## config.mk

```make
export PLATFORM = asap7
export DESIGN_NAME = irq_priority_capture
export DESIGN_NICKNAME = d
export VERILOG_FILES = /design/src/rtl/irq_priority_capture.sv
export SDC_FILE = /design/constraint.sdc
export NUM_CORES = 1
export LEC_CHECK = 0
export ABC_AREA = 1
export ABC_CLOCK_PERIOD_IN_PS = 760
export BUFFER_PORTS_ARGS = -buffer_cell BUFx2_ASAP7_75t_R
export CAP_MARGIN = 10
export CELL_PAD_IN_SITES_DETAIL_PLACEMENT = 0
export CELL_PAD_IN_SITES_GLOBAL_PLACEMENT = 1
export CORE_ASPECT_RATIO = 2
export CORE_UTILIZATION = 41
export CORNER = TC
export DETAILED_ROUTE_END_ITERATION = 8
export GPL_TIMING_DRIVEN = 0
export PLACE_DENSITY = 0.84
export RECOVER_POWER = 25
export SYNTH_ARGS = -nofsm -noshare
export SYNTH_HDL_FRONTEND = slang
export SYNTH_SLANG_ARGS = --single-unit
```

## constraint.sdc

```tcl
# times in ps, capacitances in fF
create_clock -name clk -period 760 [get_ports clk]
set_input_delay 114 -clock clk [delete_from_list [all_inputs] [get_ports clk]]
set_output_delay 114 -clock clk [all_outputs]
set_load 5 [all_outputs]
```

## src/rtl/irq_priority_capture.sv

```systemverilog
// Interrupt request capture: latches request lines into a pending register and
// presents the highest-priority enabled pending line on a valid/ready output.
module irq_priority_capture #(
  parameter int N  = 8,
  parameter int W  = 3,
  parameter int CW = 8
) (
  input  logic          clk,
  input  logic          rst_n,
  input  logic [N-1:0]  req,
  input  logic [N-1:0]  mask,
  input  logic          out_ready,
  input  logic          clr_drop,
  output logic          out_valid,
  output logic [W-1:0]  out_idx,
  output logic [N-1:0]  pending,
  output logic [CW-1:0] drop_cnt
);

  localparam int PW = $clog2(N + 1);
  localparam logic [CW-1:0] CNT_MAX = {CW{1'b1}};

  typedef enum logic [0:0] {
    ST_IDLE = 1'b0,
    ST_SEND = 1'b1
  } state_t;

  state_t        r_state;
  state_t        w_state_nxt;
  logic          r_out_valid;
  logic          w_valid_nxt;
  logic [W-1:0]  r_out_idx;
  logic [W-1:0]  w_idx_nxt;
  logic [N-1:0]  r_pending;
  logic [N-1:0]  w_pending_nxt;
  logic [CW-1:0] r_drop_cnt;
  logic [CW-1:0] w_drop_nxt;

  logic          w_hs;
  logic [N-1:0]  w_clr_vec;
  logic [N-1:0]  w_drop_vec;
  logic [N-1:0]  w_elig;
  logic [PW-1:0] w_drop_num;
  logic [CW:0]   w_cnt_sum;

  // Index of the highest set bit; bit N-1 has top priority.
  function automatic logic [W-1:0] f_prio(input logic [N-1:0] v);
    logic [W-1:0] idx;
    idx = {W{1'b0}};
    for (int i = 0; i < N; i++) begin
      if (v[i]) begin
        idx = i[W-1:0];
      end else begin
        idx = idx;
      end
    end
    return idx;
  endfunction

  function automatic logic [PW-1:0] f_popcnt(input logic [N-1:0] v);
    logic [PW-1:0] cnt;
    cnt = {PW{1'b0}};
    for (int i = 0; i < N; i++) begin
      cnt = cnt + {{(PW-1){1'b0}}, v[i]};
    end
    return cnt;
  endfunction

  assign w_hs      = (r_state == ST_SEND) && r_out_valid && out_ready;
  assign w_elig    = r_pending & mask;
  assign w_drop_num = f_popcnt(w_drop_vec);
  assign w_cnt_sum = {1'b0, r_drop_cnt} + {{(CW+1-PW){1'b0}}, w_drop_num};

  // Pending update: a same-edge request on the granted bit re-arms it without a drop.
  always_comb begin
    w_clr_vec = {N{1'b0}};
    if (w_hs) begin
      w_clr_vec = {{(N-1){1'b0}}, 1'b1} << r_out_idx;
    end else begin
      w_clr_vec = {N{1'b0}};
    end
    w_drop_vec    = req & r_pending & ~w_clr_vec;
    w_pending_nxt = (r_pending & ~w_clr_vec) | req;
  end

  // Saturating drop counter; clear has precedence over any increment.
  always_comb begin
    w_drop_nxt = r_drop_cnt;
    if (clr_drop) begin
      w_drop_nxt = {CW{1'b0}};
    end else if (w_cnt_sum[CW]) begin
      w_drop_nxt = CNT_MAX;
    end else begin
      w_drop_nxt = w_cnt_sum[CW-1:0];
    end
  end

  // Grant FSM next-state; the presented index is frozen while in SEND.
  always_comb begin
    w_state_nxt = r_state;
    w_valid_nxt = r_out_valid;
    w_idx_nxt   = r_out_idx;
    case (r_state)
      ST_IDLE: begin
        if (|w_elig) begin
          w_idx_nxt   = f_prio(w_elig);
          w_valid_nxt = 1'b1;
          w_state_nxt = ST_SEND;
        end else begin
          w_valid_nxt = 1'b0;
          w_state_nxt = ST_IDLE;
        end
      end
      ST_SEND: begin
        if (w_hs) begin
          w_valid_nxt = 1'b0;
          w_state_nxt = ST_IDLE;
        end else begin
          w_valid_nxt = 1'b1;
          w_state_nxt = ST_SEND;
        end
      end
      default: begin
        w_valid_nxt = 1'b0;
        w_idx_nxt   = {W{1'b0}};
        w_state_nxt = ST_IDLE;
      end
    endcase
  end

  // State and output registers with synchronous active-low reset.
  always_ff @(posedge clk) begin
    if (!rst_n) begin
      r_state     <= ST_IDLE;
      r_out_valid <= 1'b0;
      r_out_idx   <= {W{1'b0}};
      r_pending   <= {N{1'b0}};
      r_drop_cnt  <= {CW{1'b0}};
    end else begin
      r_state     <= w_state_nxt;
      r_out_valid <= w_valid_nxt;
      r_out_idx   <= w_idx_nxt;
      r_pending   <= w_pending_nxt;
      r_drop_cnt  <= w_drop_nxt;
    end
  end

  assign out_valid = r_out_valid;
  assign out_idx   = r_out_idx;
  assign pending   = r_pending;
  assign drop_cnt  = r_drop_cnt;

endmodule

```

After elaboration in Yosys (flattened, before gate mapping)
Cells that the tools add are included.
{"block": "totals", "regBits": 20, "inputBits": 20, "output_inout_bits": 20, "wordCells": 37}
{"block": "op_classes", "add_sub_neg": 8, "shifts": 1, "n_mux": 12, "n_bitwise": 8, "reduce_logical": 4}
{"operator": "AND 8 bit", "n": 4}
{"operator": "2-to-1 mux 3 bit", "n": 6}
{"operator": "adder 4 x 1 -> 4 bit", "n": 4}
{"operator": "2-to-1 mux 8 bit", "n": 2}
{"operator": "adder 8 x 4 -> 9 bit", "n": 1}
{"operator": "NOT 8 bit", "n": 1}
{"operator": "OR 8 bit", "n": 1}
{"operator": "OR reduction 8 bit", "n": 1}
{"operator": "left shift 1 x 3 -> 8 bit, first input constant", "n": 1}
{"operator": "adder 3 x 1 -> 4 bit", "n": 1}
{"operator": "adder 2 x 1 -> 3 bit", "n": 1}
{"operator": "2-to-1 mux 1 bit", "n": 3}
{"operator": "adder 1 x 1 -> 2 bit", "n": 1}
{"operator": "NOT 1 bit", "n": 2}
{"operator": "one-hot mux 1 bit (2 select lines)", "n": 1}
{"operator": "AND reduction 2 bit", "n": 1}
{"operator": "OR reduction 2 bit", "n": 1}
{"operator": "logical AND 1 bit", "n": 1}

Depth between registers and ports, before layout
Gate-level depths: netlist (run 1).
{"block": "depth", "word_depth": 13, "depth_mapped": 17, "mapped_depth_nobuf": 17}

Worst setup path before layout (run 1)
No wires, ideal clock.
{"block": "synth_timing", "kind": "in2reg", "from": "input out_ready", "to": "register r_drop_cnt[5] (netlist: drop_cnt[5])", "setup_ps": 20.9, "t_arrival_ps": 631.1, "t_required_ps": 739.1, "path_slack_ps": 108.0, "path_stages": 16, "n_path_buf": 0, "cell_sequence": "NAND2x1 > NOR2x1 > AOI21x1 > NAND2x1 > FAx1 > FAx1 > INVx1 > FAx1 > FAx1 > INVx1 > NOR2x1 > AOI21x1 > OAI21x1 > AOI21x1 > XOR2x2 > AOI21x1"}
{"block": "synth_via", "elab_chain_cells": 13}
{"item": "from (decl)", "line_no": "12", "source": "input logic out_ready,"}
{"item": "logical AND 1 bit (*)", "line_no": "69", "source": "assign w_hs = (r_state == ST_SEND) && r_out_valid && out_ready;"}
{"item": "2-to-1 mux 8 bit (*)", "line_no": "77", "source": "if (w_hs) begin"}
{"item": "NOT 8 bit (*)", "line_no": "82", "source": "w_drop_vec = req & r_pending & ~w_clr_vec;"}
{"item": "AND 8 bit (*)", "line_no": "82"}
{"item": "adder 1 x 1 -> 2 bit", "line_no": "64", "source": "cnt = cnt + {{(PW-1){1'b0}}, v[i]};"}
{"item": "adder 2 x 1 -> 3 bit", "line_no": "64"}
{"item": "adder 3 x 1 -> 4 bit", "line_no": "64"}
{"item": "adder 4 x 1 -> 4 bit (3 in series)", "line_no": "64"}
{"item": "adder 4 x 1 -> 4 bit (*)", "line_no": "64"}
{"item": "adder 8 x 4 -> 9 bit (*)", "line_no": "72", "source": "assign w_cnt_sum = {1'b0, r_drop_cnt} + {{(CW+1-PW){1'b0}}, w_drop_num};"}
{"item": "2-to-1 mux 8 bit (*)", "line_no": "91", "source": "end else if (w_cnt_sum[CW]) begin"}
{"item": "to (signal assigned)", "line_no": "138", "source": "r_drop_cnt <= {CW{1'b0}};"}
{"item": "to (signal assigned)", "line_no": "144", "source": "r_drop_cnt <= w_drop_nxt;"}
{"item": "to (decl)", "line_no": "36", "source": "logic [CW-1:0] r_drop_cnt;"}
Every way passes the cells marked *; elsewhere a longest branch is shown, timed or not.
A chain may end at the register's enable or synchronous reset.

Worst setup path after layout (run 1)
{"block": "layout_timing", "from": "register r_out_valid (netlist: out_valid)", "to": "register r_drop_cnt[1] (netlist: drop_cnt[1])"}
{"block": "layout_via", "elab_chain_cells": 13}
{"item": "from (decl)", "line_no": "30", "source": "logic r_out_valid;"}
{"item": "from (signal assigned)", "line_no": "141", "source": "r_out_valid <= w_valid_nxt;"}
{"item": "logical AND 1 bit (*)", "line_no": "69"}
{"item": "2-to-1 mux 8 bit (*)", "line_no": "77"}
{"item": "NOT 8 bit (*)", "line_no": "82"}
{"item": "AND 8 bit (*)", "line_no": "82"}
{"item": "adder 1 x 1 -> 2 bit", "line_no": "64"}
{"item": "adder 2 x 1 -> 3 bit", "line_no": "64"}
{"item": "adder 3 x 1 -> 4 bit", "line_no": "64"}
{"item": "adder 4 x 1 -> 4 bit (3 in series)", "line_no": "64"}
{"item": "adder 4 x 1 -> 4 bit (*)", "line_no": "64"}
{"item": "adder 8 x 4 -> 9 bit (*)", "line_no": "72"}
{"item": "2-to-1 mux 8 bit (*)", "line_no": "91"}
Marks and branches as above.

==> results of run 1 <==
[sequential cells by signal, indices dropped and copies added (netlist names)]
register	count
pending	8
out_idx	3
out_valid	1
drop_cnt	8
[where the power goes]
| group | total, mW | internal [mW] | leakage [nW] | switching (mW) |
|---|---|---|---|---|
| Sequential | 0.0370 | 0.0341 | 4.50 | 0.00289 |
| Clock | 0.0149 | 0.00466 | 0.281 | 0.0103 |
| Combinational | 0.0380 | 0.0144 | 14.8 | 0.0236 |
[worst reg2reg max path: stages, from the launching register on]
cell,delay [ps]
DFFHQNx1,63
INVx1,24
NAND2x1,26
NOR2x1,29
AOI21x1,22
NAND2x1,16
FAx1,99
FAx1,90
INVx1,21
FAx1,71
FAx1,38
INVx1,29
FAx1,42
AOI21x1,33
INVx3,20
NAND2x2,19
AOI21x1,16
[worst max path at each step]
stage                  end  slack, ps  cells after the start
3_5_place_dp   drop_cnt[2]         32                     16
3_3_place_gp   drop_cnt[2]         35                     16
6_report       drop_cnt[1]         87                     16
5_1_grt        drop_cnt[1]         38                     16
2_1_floorplan  drop_cnt[5]        108                     16
4_1_cts        drop_cnt[2]         71                     16
[cell usage after synthesis, types with 4 or more instances]
| cell | number | area, µm² |
|---|---|---|
| XOR2x2 | 4 | 0.6415 |
| NOR2x1 | 22 | 1.925 |
| NAND2x1 | 15 | 1.312 |
| DFFHQNx1 | 20 | 5.832 |
| INVx1 | 27 | 1.181 |
| AOI21x1 | 21 | 2.449 |
| AND2x2 | 6 | 0.5249 |
| NAND2x2 | 4 | 0.5832 |
| OAI21x1 | 7 | 0.8165 |
| INVx2 | 8 | 0.4666 |
| AND3x1 | 4 | 0.3499 |
| FAx1 | 5 | 1.021 |
| AO21x1 | 6 | 0.5249 |
| OA21x2 | 8 | 0.8165 |
[routing by layer]
metal  up-vias  GRT usage  wire (µm)
M7           -          0          0
M6           0          0          0
M5           0    0.02070         14
M4          17    0.01482         27
M3          52     0.1531        227
M2         733    0.09718        117
M1         602          -          -
[cells by family (layout without fill, tap and decap cells)]
family                   after synthesis  in the layout  synth area share
adder cells (fa/ha/maj)                5              5           0.05043
XOR/XNOR                               6              6           0.04755
AO/OA/AOI/OAI                         47             47            0.2608
buffers and inverters                 38             80           0.09222
AND/OR/NAND/NOR                       54             54            0.2608
flip-flops                            20             20            0.2882
[area by class of cell]
| type | instances | area (µm²) | share of cell area |
|---|---|---|---|
| clock buffers | 3 | 0.2187 | 0.008611 |
| flip-flops and latches | 20 | 5.832 | 0.2296 |
| clock inverters | 1 | 0.07290 | 0.002870 |
| well taps | 72 | 2.100 | 0.08266 |
| multi-input cells | 112 | 12.54 | 0.4937 |
| inverters | 36 | 1.720 | 0.06774 |
| repair buffers | 38 | 2.770 | 0.1091 |
| plain buffers | 2 | 0.1458 | 0.005741 |
[metrics by stage]
| stage | utilization | hold slack [ps] | total power, mW | setup slack [ps] | std cells |
|---|---|---|---|---|---|
| finish | 0.5317 | 57.17 | 0.09000 | 86.59 | 284 |
| detailed placement | 0.5256 | 58.58 | 0.07692 | 32.26 | 280 |
| global placement | 0.5256 | 58.17 | 0.07684 | 34.72 | 280 |
| global route | 0.5317 | 60.42 | 0.09338 | 37.73 | 284 |
| CTS | 0.5317 | 57.65 | 0.09080 | 71.09 | 284 |
| floorplan | - | 54.82 | 0.06942 | 108.0 | 170 |
==> metrics.md, run 1 <==
| Metric | Value |
|---|---|
| Port bufs | `38` |
| Die Y | `11.93 µm` |
| CP max FO | `5` |
| Clock Sink Count | `20` |
| Clk slew on worst S/H paths | `39 ps` |
| Register area share after synthesis | `0.2882` |
| Post-place instance area | `25.11 µm²` |
| Latest clock arrival within the worst-skew pair | `48 ps` |
| GP Congestion | `0.5159` |
| RSZ-0062 raised after global routing | `no` |
| Vias | `1404` |
| CP Cell Sequence | `INVx1 > NAND2x1 > NOR2x1 > AOI21x1 > NAND2x1 > FAx1 > FAx1 > INVx1 > FAx1 > FAx1 > INVx1 > FAx1 > AOI21x1 > INVx3 > NAND2x2 > AOI21x1` |
| Area Overhead vs Synth | `25.50%` |
| Ports | `40` |
| Synthesis warning total | `1` |
| Fraction of layout instances using a drive strength above 1 | `0.3774` |
| Fill count | `295` |
| Final wirelength | `387 µm` |
| Setup Buffers After CTS | `0` |
| Slew headroom | `0.6715` |
| Worst R2R End | `drop_cnt[1]` |
| Kind of critical path | `reg2reg` |
| CTS Hold Buffers Added | `0` |
| Layout Nets | `238` |
| Routed len/inst | `1.363 µm` |
| Post-synth ARST share | `0` |
| Crit path time final | `673.4 ps` |
| Worst reg2reg path depth | `16` |
| Pleak | `19.54 nW` |
| Synthesized area | `20.24 µm²` |
| Antenna-violating nets left | `0` |
| Starting DRT DRC Count | `19` |
| Drt first pass iters | `2` |
| Tot GR Track Use | `0.06023` |
| Most frequent cells in the layout | `43 x BUFx2, 27 x INVx1, 22 x NOR2x1, 21 x AOI21x1, 20 x DFFHQNx1` |
| Setup Skew | `5.022 ps` |
| Clock root buffer | `BUFx2` |
| CP required | `793 ps` |
| Crit-path slowest cell | `FAx1` |
| Clk buf depth | `2` |
| Mean Syn Cell Area | `0.1190 µm²` |
| Peak VDD IR | `1377 µV` |
| Hold_sp | `drop_cnt[7]` |
| Final hold vios | `0` |
| Slew Viols, Final | `0` |
| GRT overflow | `0` |
| Run status | `complete, no violations` |
| Worst-Margin Slew | `105.1 ps` |
| Vias per cell | `4.944` |
| Fmax | `1485 MHz` |
| Post-detail-place hpwl | `349.8 µm` |
| Die Width | `6.967 µm` |
| PwrDens | `3544 nW/µm²` |
| Vias in the first global route | `1487` |
| Final setup TNS | `0 ps` |
| Post-Syn Instances | `170` |
| Die area | `83.14 µm²` |
| Diode count | `0` |
| TritonCTS buffer count | `3` |
| Largest net degree at the start of global routing | `13` |
| Synth cell types | `22` |
| Worst Hold Endpoint | `drop_cnt[7]` |
| Cell mode on critical path | `FAx1` |
| CP arrival | `706 ps` |
| Syn Nets | `195` |
| Hold Path Depth | `1` |
| Worst setup path start | `out_valid` |
| Worst setup SP type | `flop` |
| First-pass GRT wire length | `629 µm` |
| Setup crit end kind | `flop` |
| Yosys reg bits | `20` |
| R2R setup slack | `87 ps` |
| Core area | `47.76 µm²` |
| Top FF cell, synth | `DFFHQNx1` |
| Row cnt | `36` |
| CTS tree | `built` |
| Residual DRC | `0` |
| Hold crit path type | `reg2reg` |
| Maxcap violations | `0` |
| Reg-to-Reg Start | `out_valid` |
| Commonest non-fill, non-tap cell in the layout | `BUFx2` |
| H-tree depth | `1` |
| Family with the most delay on the worst path | `adder cells` |
| Slowest stage delay, CP | `99 ps` |
| Ratio of final minimum period to clock period | `0.8861` |
| Finish-stage setup viols | `0` |
| CP Buf/Inv Count | `4` |
| Starting Density | `0.4237` |
| Final instance area | `25.40 µm²` |
| Post-CTS sizing | `0` |
Note: power is estimated with default switching activity, not from simulation.
==> run 2, diff against run 1 <==
--- a/config.mk
+++ b/config.mk
@@ -11,11 +11,10 @@
 export CAP_MARGIN = 10
 export CELL_PAD_IN_SITES_DETAIL_PLACEMENT = 0
 export CELL_PAD_IN_SITES_GLOBAL_PLACEMENT = 1
-export CORE_ASPECT_RATIO = 2
+export CORE_ASPECT_RATIO = 0.7
 export CORE_UTILIZATION = 41
 export CORNER = TC
 export DETAILED_ROUTE_END_ITERATION = 8
-export GPL_TIMING_DRIVEN = 0
 export PLACE_DENSITY = 0.84
 export RECOVER_POWER = 25
 export SYNTH_ARGS = -nofsm -noshare
==> metrics.md, run 2 (same netlist as run 1, synthesis figures left out) <==
| Metric | Value |
|---|---|
| Clock root buffer | `BUFx2` |
| CP Cell Sequence | `INVx1 > NAND2x1 > NOR2x1 > AOI21x1 > NAND2x1 > FAx1 > FAx1 > INVx1 > FAx1 > FAx1 > INVx1 > FAx1 > AOI21x1 > INVx3 > NAND2x2 > AOI21x1` |
| Final std cells w/o fill | `253` |
| Clk slew on worst S/H paths | `36 ps` |
| Layout Nets | `237` |
| Vias | `1424` |
| Setup slack after layout | `97.64 ps` |
| R2R setup slack | `98 ps` |
| Ports | `40` |
| GRT overflow | `0` |
| TritonCTS buffer count | `3` |
| Pleak | `19.46 nW` |
| Hold_sp | `drop_cnt[7]` |
| Kind of critical path | `reg2reg` |
| Cell mode on critical path | `FAx1` |
| Post-detail-place hpwl | `327.8 µm` |
| CP Buf/Inv Count | `4` |
| Crit path time final | `662.4 ps` |
| CP required | `793 ps` |
| Placed Cells incl. Taps | `249` |
| Hold crit path type | `reg2reg` |
| Worst Hold Endpoint | `drop_cnt[7]` |
| Diode count | `0` |
| Fill count | `301` |
| Crit-path slowest cell | `FAx1` |
| Ratio of final minimum period to clock period | `0.8715` |
| Tot GR Track Use | `0.05880` |
| Fraction of layout instances using a drive strength above 1 | `0.3744` |
| Routed len/inst | `1.466 µm` |
| Slew Viols, Final | `0` |
| Hold Path Depth | `1` |
| Starting Density | `0.4264` |
| Finish-stage setup viols | `0` |
| CTS Hold Buffers Added | `0` |
| Worst-Margin Slew | `95.51 ps` |
| Final hold vios | `0` |
| CTS tree | `built` |
| Fin Hold WS | `56.55 ps` |
| Largest net degree at the start of global routing | `12` |
| Setup Buffers After CTS | `0` |
| Worst setup SP type | `flop` |
| Maxcap violations | `0` |
| CP max FO | `5` |
| Die Y | `7.878 µm` |
| Row cnt | `21` |
| Clock Sink Count | `20` |
| GP Congestion | `0.5219` |
| Port bufs | `39` |
| Fmax | `1510 MHz` |
| Final wirelength | `371 µm` |
| Placement Setup Slack | `53.69 ps` |
| H-tree depth | `1` |
| First-pass GRT wire length | `619 µm` |
| Vias in the first global route | `1396` |
| Antenna-violating nets left | `0` |
| CP arrival | `695 ps` |
| RSZ-0062 raised after global routing | `no` |
| Slew headroom | `0.7015` |
| Latest clock arrival within the worst-skew pair | `47 ps` |
| Die area | `81.91 µm²` |
| PwrDens | `3727 nW/µm²` |
| Commonest non-fill, non-tap cell in the layout | `BUFx2` |
| Final Util | `0.5161` |
| Die Width | `10.40 µm` |
| Setup Skew | `4.364 ps` |
| Most frequent cells in the layout | `42 x BUFx2, 27 x INVx1, 22 x NOR2x1, 21 x AOI21x1, 20 x DFFHQNx1` |
| Drt first pass iters | `2` |
| Residual DRC | `0` |
| Reg-to-Reg Start | `out_valid` |
| Core area | `47.46 µm²` |
| Area Overhead vs Synth | `21.04%` |
| Run status | `complete, no violations` |
| Clk buf depth | `2` |
| Slowest stage delay, CP | `91 ps` |
| Setup crit end kind | `flop` |
| Vias per cell | `5.628` |
| Worst reg2reg path depth | `16` |
| Worst R2R End | `drop_cnt[3]` |
| Peak VDD IR | `1355 µV` |
| Family with the most delay on the worst path | `adder cells` |
| Final setup TNS | `0 ps` |
| Starting DRT DRC Count | `41` |
| Post-CTS sizing | `0` |
[run 2: cell types whose count changed in the layout (fill, tap and decap cells not counted), sizes merged]
cell  previous run  this run
INV             37        36
[run 2: per-stage QoR]
| stage | area, µm² | power [mW] |
|---|---|---|
| floorplan | 20.24 | 0.06942 |
| finish | 24.49 | 0.09130 |
| global placement | 24.16 | 0.07663 |
| detailed placement | 24.16 | 0.07658 |
| global route | 24.49 | 0.09435 |
| CTS | 24.49 | 0.09194 |
[run 2: worst max-delay path by stage]
| stage | cells after the start | slack, ps | start | endpoint |
|---|---|---|---|---|
| after floorplan | 16 | 108 | out_ready | drop_cnt[5] |
| after global placement | 16 | 60 | out_ready | drop_cnt[1] |
| after detailed placement | 16 | 54 | out_ready | drop_cnt[1] |
| after CTS | 16 | 90 | out_valid | drop_cnt[0] |
| after global routing | 16 | 55 | out_valid | drop_cnt[3] |
| final | 16 | 98 | out_valid | drop_cnt[3] |
[run 2: area by class of cell]
class,count,area (µm²),area share
multi-input cells,112,12.54,0.5119
flip-flops and latches,20,5.832,0.2381
repair buffers,39,2.843,0.1161
inverters,36,1.720,0.07024
well taps,42,1.225,0.05000
clock buffers,4,0.3353,0.01369
[run 2: power breakdown]
part | internal, mW | total (mW) | switching (mW)
Sequential | 0.0342 | 0.0372 | 0.00305
Combinational | 0.0144 | 0.0378 | 0.0234
Clock | 0.00648 | 0.0163 | 0.00980
[run 2: per-layer routing]
metal / up-vias / routed length [µm] / part of all wire / GRT usage
M7: - / 0 / 0 / 0
M1: 600 / - / - / -
M6: 0 / 0 / 0 / 0
M2: 734 / 178 / 0.48 / 0.1536
M3: 67 / 146 / 0.39 / 0.09533
M4: 23 / 29 / 0.078 / 0.02157
M5: 0 / 15 / 0.040 / 0.01850
==> run 3, diff against run 2 <==
--- a/config.mk
+++ b/config.mk
@@ -15,7 +15,7 @@
 export CORE_UTILIZATION = 41
 export CORNER = TC
 export DETAILED_ROUTE_END_ITERATION = 8
-export PLACE_DENSITY = 0.84
+export PLACE_DENSITY_LB_ADDON = 0.1
 export RECOVER_POWER = 25
 export SYNTH_ARGS = -nofsm -noshare
 export SYNTH_HDL_FRONTEND = slang
==> metrics.md, run 3 (same netlist as run 1, synthesis figures left out) <==
| Metric | Value |
|---|---|
| Run status | `complete, no violations` |
| Family with the most delay on the worst path | `adder cells` |
| Setup Buffers After CTS | `0` |
| Cell mode on critical path | `FAx1` |
| Largest net degree at the start of global routing | `12` |
| Commonest non-fill, non-tap cell in the layout | `BUFx2` |
| R2R setup slack | `92 ps` |
| Final hold vios | `0` |
| Finish-stage setup viols | `0` |
| Fin Hold WS | `55.91 ps` |
| Fraction of layout instances using a drive strength above 1 | `0.3744` |
| Slew headroom | `0.6991` |
| Worst setup SP type | `flop` |
| Maxcap violations | `0` |
| Hold crit path type | `reg2reg` |
| Vias in the first global route | `1438` |
| Multi-input logic area | `12.54 µm²` |
| Seq. cell area | `5.832 µm²` |
| Placed Cells incl. Taps | `249` |
| CP required | `792 ps` |
| Pleak | `19.46 nW` |
| H-tree depth | `1` |
| Final Util | `0.5161` |
| CTS tree | `built` |
| Reg-to-Reg Start | `out_valid` |
| Setup crit end kind | `flop` |
| Ports | `40` |
| Row cnt | `21` |
| Peak VDD IR | `1091 µV` |
| Layout Nets | `237` |
| Total power | `0.09148 mW` |
| Final setup TNS | `0 ps` |
| Vias | `1448` |
| CP max FO | `5` |
| Post-detail-place hpwl | `341 µm` |
| M4 wire length | `35 µm` |
| GRT overflow | `0` |
| Fill count | `276` |
| Post-CTS sizing | `0` |
| Setup slack after layout | `91.93 ps` |
| Slew Viols, Final | `0` |
| CTS Hold Buffers Added | `0` |
| CP arrival | `700 ps` |
| PwrDens | `3735 nW/µm²` |
| Tot GR Track Use | `0.06169` |
| M3 Wirelength | `145 µm` |
| Worst Hold Endpoint | `drop_cnt[7]` |
| Final instance area | `24.49 µm²` |
| DRT M2 WL | `188 µm` |
| Die Y | `7.878 µm` |
| Starting DRT DRC Count | `24` |
| Post-place instance area | `24.16 µm²` |
| Setup Skew | `5.930 ps` |
| Worst R2R End | `drop_cnt[5]` |
| Port bufs | `39` |
| Clock Sink Count | `20` |
| Antenna-violating nets left | `0` |
| Kind of critical path | `reg2reg` |
| Area Overhead vs Synth | `21.04%` |
| Crit-path slowest cell | `FAx1` |
| CP Buf/Inv Count | `4` |
| Worst reg2reg path depth | `16` |
| CP Cell Sequence | `INVx1 > NAND2x1 > NOR2x1 > AOI21x1 > NAND2x1 > FAx1 > FAx1 > INVx1 > FAx1 > FAx1 > INVx1 > FAx1 > AOI21x1 > INVx3 > NAND2x2 > AOI21x1` |
| GP Congestion | `0.5617` |
| RSZ-0062 raised after global routing | `no` |
| Clk buf depth | `2` |
| Ratio of final minimum period to clock period | `0.8790` |
| Diode count | `0` |
| Starting Density | `0.4264` |
| First-pass GRT wire length | `639 µm` |
| Placement Setup Slack | `51.46 ps` |
| Hold Path Depth | `1` |
| Die Width | `10.40 µm` |
| Crit path time final | `668.1 ps` |
| TritonCTS buffer count | `3` |
| Most frequent cells in the layout | `42 x BUFx2, 27 x INVx1, 22 x NOR2x1, 21 x AOI21x1, 20 x DFFHQNx1` |
| Die area | `81.91 µm²` |
| Residual DRC | `0` |
| Routed len/inst | `1.522 µm` |
| Worst-Margin Slew | `96.29 ps` |
| Core area | `47.46 µm²` |
| Final std cells w/o fill | `253` |
| Final wirelength | `385 µm` |
| Fmax | `1497 MHz` |
| Clock root buffer | `BUFx2` |
| Vias per cell | `5.723` |
| Clk slew on worst S/H paths | `37 ps` |
| Hold_sp | `drop_cnt[7]` |
| Latest clock arrival within the worst-skew pair | `48 ps` |
| Drt first pass iters | `2` |
| Slowest stage delay, CP | `91 ps` |
## run 3: cell counts in the layout (fill, tap and decap cells not counted)
No cell type changed its count.
## run 3: routing by layer
layer  GRT usage  share of wire
M7             0              0
M3       0.09614           0.38
M4       0.02941          0.091
M6             0              0
M5       0.01959          0.042
M2        0.1589           0.49
## run 3: power breakdown
part           switching [mW]  internal (mW)
sequential            0.00301         0.0342
clock                 0.00978        0.00648
combinational          0.0236         0.0144
## run 3: layout make-up
type	instances	area share
multi-input combinational	112	0.5119
inverter	36	0.07024
tap	42	0.05000
timing repair buffer	39	0.1161
sequential	20	0.2381
clock buffer	4	0.01369
## run 3: worst max path at each step
stage,startpoint,slack [ps],end,cells past startpoint
2_1_floorplan,out_ready,108,drop_cnt[5],16
5_1_grt,out_valid,56,drop_cnt[5],16
4_1_cts,out_valid,88,drop_cnt[5],16
3_3_place_gp,out_ready,66,drop_cnt[5],17
6_report,out_valid,92,drop_cnt[5],16
3_5_place_dp,out_ready,51,drop_cnt[2],16
